===== src/rtl/exc_return_ctrl.sv =====
// Return-from-exception sequencer: owns the supervisor/user mode bit, drains the
// pipeline on RFE, strobes the PC reload from the saved IAR and drops to user mode.
module exc_return_ctrl #(
    parameter int unsigned DRAIN_CYCLES = 3,
    parameter logic        RESET_MODE   = 1'b0
) (
    input  logic        clk,
    input  logic        reset,
    input  logic        rfe_valid,
    input  logic        exception,
    input  logic [31:0] iar_in,
    output logic        s_u,
    output logic        busy,
    output logic        flush,
    output logic        pc_load,
    output logic [31:0] pc_target,
    output logic        rfe_illegal,
    output logic        rfe_misalign
);

    typedef enum logic [1:0] {
        IDLE  = 2'd0,
        DRAIN = 2'd1,
        LOAD  = 2'd2
    } state_t;

    localparam logic [3:0] CNT_INIT = 4'(DRAIN_CYCLES - 1);

    state_t      state;
    state_t      state_next;
    logic [3:0]  cnt;
    logic [3:0]  cnt_next;
    logic        s_u_next;
    logic        illegal_next;
    logic        misalign_next;
    logic [31:0] target_next;

    always_ff @(posedge clk) begin
        if (!reset) begin
            state        <= IDLE;
            cnt          <= 4'd0;
            s_u          <= RESET_MODE;
            pc_target    <= 32'h0;
            rfe_illegal  <= 1'b0;
            rfe_misalign <= 1'b0;
        end else begin
            state        <= state_next;
            cnt          <= cnt_next;
            s_u          <= s_u_next;
            pc_target    <= target_next;
            rfe_illegal  <= illegal_next;
            rfe_misalign <= misalign_next;
        end
    end

    // Exception is the entry event, so it outranks RFE and aborts any sequence.
    always_comb begin
        state_next    = state;
        cnt_next      = cnt;
        s_u_next      = s_u;
        illegal_next  = 1'b0;
        misalign_next = 1'b0;
        target_next   = pc_target;
        case (state)
            IDLE: begin
                if (exception) begin
                    s_u_next = 1'b0;
                end else if (rfe_valid) begin
                    if (s_u) begin
                        illegal_next = 1'b1;
                    end else begin
                        target_next   = {iar_in[31:2], 2'b00};
                        misalign_next = |iar_in[1:0];
                        cnt_next      = CNT_INIT;
                        state_next    = DRAIN;
                    end
                end
            end
            DRAIN: begin
                if (exception) begin
                    s_u_next   = 1'b0;
                    cnt_next   = 4'd0;
                    state_next = IDLE;
                end else if (cnt == 4'd0) begin
                    state_next = LOAD;
                end else begin
                    cnt_next = cnt - 4'd1;
                end
            end
            LOAD: begin
                s_u_next   = !exception;
                state_next = IDLE;
            end
            default: begin
                state_next = IDLE;
            end
        endcase
    end

    assign busy    = (state != IDLE);
    assign flush   = (state != IDLE);
    // A concurrent exception must not let the return address reach the PC.
    assign pc_load = (state == LOAD) && !exception;

endmodule


===== config.mk =====
export PLATFORM = asap7
export DESIGN_NAME = exc_return_ctrl
export DESIGN_NICKNAME = d
export VERILOG_FILES = /design/src/rtl/exc_return_ctrl.sv
export SDC_FILE = /design/constraint.sdc
export NUM_CORES = 1
export LEC_CHECK = 0
export BUFFER_PORTS_ARGS = -buffer_cell BUFx2_ASAP7_75t_R
export CAP_MARGIN = 20
export CELL_PAD_IN_SITES_DETAIL_PLACEMENT = 1
export CELL_PAD_IN_SITES_GLOBAL_PLACEMENT = 1
export CORE_UTILIZATION = 33
export CORNER = TC
export CTS_CLUSTER_DIAMETER = 20
export CTS_CLUSTER_SIZE = 28
export DETAILED_ROUTE_END_ITERATION = 8
export GPL_ROUTABILITY_DRIVEN = 0
export HOLD_SLACK_MARGIN = 10.0
export PLACE_DENSITY = 0.83
export SLEW_MARGIN = 0
export SYNTH_ARGS = -nofsm -noshare
export SYNTH_HDL_FRONTEND = slang
export SYNTH_SLANG_ARGS = --single-unit

===== constraint.sdc =====
# times in ps, capacitances in fF
create_clock -name clk -period 400 [get_ports clk]
set_clock_uncertainty 20 [all_clocks]
set_input_delay 40 -clock clk [delete_from_list [all_inputs] [get_ports clk]]
set_output_delay 40 -clock clk [all_outputs]
set_load 3 [all_outputs]

==> summary.txt <==
Cells and area
  • Fin util: 44.0%
  • Area grow syn2layout: 29.6%
  • Ant. Diodes: 0
  • Share of layout cells above drive strength 1: 61.0%
  • Non-Filler Instances: 326
  • Most frequent cells in the layout: BUFx2, INVx1, DFFHQNx1
  • Fin nets: 299
  • Commonest non-fill, non-tap cell in the layout: BUFx2

Critical path
  • CP Depth: 6
  • WP data arrival: 337 ps
  • Reg-to-reg endpoint: rfe_misalign
  • Critical path, cell by cell: NAND2x2 > OR4x2 > INVx1 > BUFx6f > OA211x2 > BUFx2
  • R2R Path Start: state[0]
  • Critical path class: reg -> reg
  • Element type at the critical path end: register
  • Slowest stage delay, CP: 87 ps
  • Crit path launch: state[0]
  • Reg2reg setup slack: 86 ps
  • Worst path bufs/invs: 3
  • CP required: 422 ps
  • Reg2Reg Depth: 6
  • CP max stage cell: DFFHQNx1
  • Worst setup SP type: register
  • CP top delay family: buffers and inverters
  • Worst-path fanout max: 20

Timing
  • Fmax: 3180 MHz
  • Worst Slack Setup Final: 85.7 ps
  • Final Hold Viols: 0
  • Period minus WS final: 314 ps
  • Final setup violation count: 0
  • Unrepaired setup endpoints after global routing: no
  • Fin Setup TNS: 0 ps
  • Worst-margin pin slew: 111 ps
  • Rel. slew slack: 65.2%
  • Fin. max-slew vios: 0
  • Crit share post-route: 78.6%

GRT
  • GRT Residual Overflow: 0
  • Global-route wire length before repair: 873 um
  • Vias in the first global route: 2039
  • GRT Overall Usage: 6.01%
  • Largest net degree at the start of global routing: 39

Synthesis
  • Syn. warnings: 1
  • FF+latch count, synth: 39
  • Mapped Area: 24.2 um2
  • Avg Inst Size Synth: 0.128 um2
  • Synthesized instance count: 189
  • Seq/Total Area, Yosys: 47.0%
  • Synth cell types: 22

Clock network
  • CTS Root Cell: BUFx2
  • Post-CTS setup buffers: 0
  • Max clock buf depth: 2
  • CTS clk-pin slew, worst paths: 37 ps
  • Clk Latency, worst-skew pair: 53 ps
  • CTS buffer count: 5
  • H-tree Lvls: 2
  • CTS tree: built
  • Clock sink total: 39

Drt
  • Routed Antenna Nets: 0
  • WL/cell: 1.62 um
  • WL final: 527 um
  • Initial DRC Count: 51
  • Routed vias: 1868
  • Routed wl M4: 55 um
  • Wl on M2: 194 um
  • DR top layer: M5
  • Drt pass-1 iters: 2
  • DRC viols: 0
  • Detail Route M3 WL: 246 um
  • Routed vias/inst: 5.73

Job
  • Max Cap Violations: 0

Power
  • Pwr dens: 7740 nW/um2
  • Leakage: 28.9 nW
  • VDD IR max: 1.95 mV

Die
  • Core Region: 71.4 um2
  • Die area: 112 um2
  • Die H: 10.6 um
  • Boundary pin count: 74
  • Initial Util: 33.9%
  • Num rows: 31
  • Die width: 10.6 um

Placement
  • Post-DP HPWL: 393 um
  • Placed cell count: 310
  • DP Worst Slack: 107 ps
  • I/O Buffers: 71

Hold path
  • Hold Crit Class: in -> reg
  • Worst Hold Endpoint: rfe_illegal
  • Hold path cells: 4
  • Hold Crit Start: rfe_valid

Status
  • Status: completed
[sequential cells by signal, summed over array words and instances (netlist names)]
signal and count:
pc_target 30, rfe_illegal 1, s_u 1, cnt 4, rfe_misalign 1, state 2
[worst max-delay path by stage]
stage | to
after detailed placement | rfe_misalign
after global routing | rfe_misalign
after floorplan | rfe_misalign
final | rfe_misalign
after global placement | rfe_misalign
after CTS | rfe_misalign
[per-stage QoR]
step                power [mW]  hold WS (ps)  cell area, um2
floorplan                0.166          36.4            24.3
global placement         0.180          44.0            30.0
detailed placement       0.180          43.9            30.0
CTS                      0.245          12.7            31.4
global route             0.251          11.8            31.4
finish                   0.243          14.2            31.4
[report_power, final]
part	total, mW	switching, mW	internal (mW)
combinational	0.0492	0.0245	0.0247
sequential	0.127	0.00291	0.124
clock	0.0672	0.0384	0.0288
[logic make-up after synthesis]
group                     Yosys count  synth area share (%)
and+or+nand+nor                    50                  18.7
buffers and inverters              56                  13.3
xor gates and xnor gates            1                 0.662
DFF                                39                  47.0
other                               1                 0.181
AOI/OAI and AO/OA                  42                  20.2
[synth_stat cells]
master	count	area [um2]
AOI211x1	1	0.175
AOI21x1	1	0.117
NAND2x2	1	0.146
AND2x2	2	0.175
DFFHQNx1	39	11.4
OR3x1	1	0.0875
AO32x1	1	0.117
OA211x2	33	3.85
AND3x1	8	0.700
OA21x2	4	0.408
AND4x1	2	0.204
BUFx2	8	0.583
OR4x2	2	0.233
NAND2x1	2	0.175
NOR2x1	3	0.262
XOR2x2	1	0.160
INVx1	41	1.79
OR2x2	29	2.54
TIELOx1	1	0.0437
BUFx3	3	0.262
OAI21x1	2	0.233
BUFx6f	4	0.583
[cell type report]
type,count,area [um2]
Clock inverter,1,0.0729
Inverter,41,1.79
Tap cell,62,1.81
Sequential cell,39,11.4
Fill cell,506,40.0
Multi-Input combinational cell,93,9.58
Clock buffer,7,0.685
Timing Repair Buffer,81,5.99
Tie cell,2,0.0875
[worst register-to-register path: cells and delay by family, from the launching register on]
kind,cells,stage delay [ps]
AOI/OAI and AO/OA,1,37
DFF,1,87
and+or+nand+nor,2,66
buffers and inverters,3,94
[timing repair]
action                     in CTS  in global routing
gates resized for setup         0                  0
hold buffers                    8                  0
hold endpoints to repair        5                  0
setup endpoints to repair       0                  0
[layer usage]
| metal | global-route usage, % | vias up |
|---|---|---|
| M7 | 0 | - |
| M6 | 0 | 0 |
| M5 | 2.28 | 0 |
| M4 | 3.29 | 41 |
| M3 | 12.4 | 101 |
| M2 | 11.3 | 976 |
| M1 | - | 750 |
Note: power is estimated with default switching activity, not from simulation.
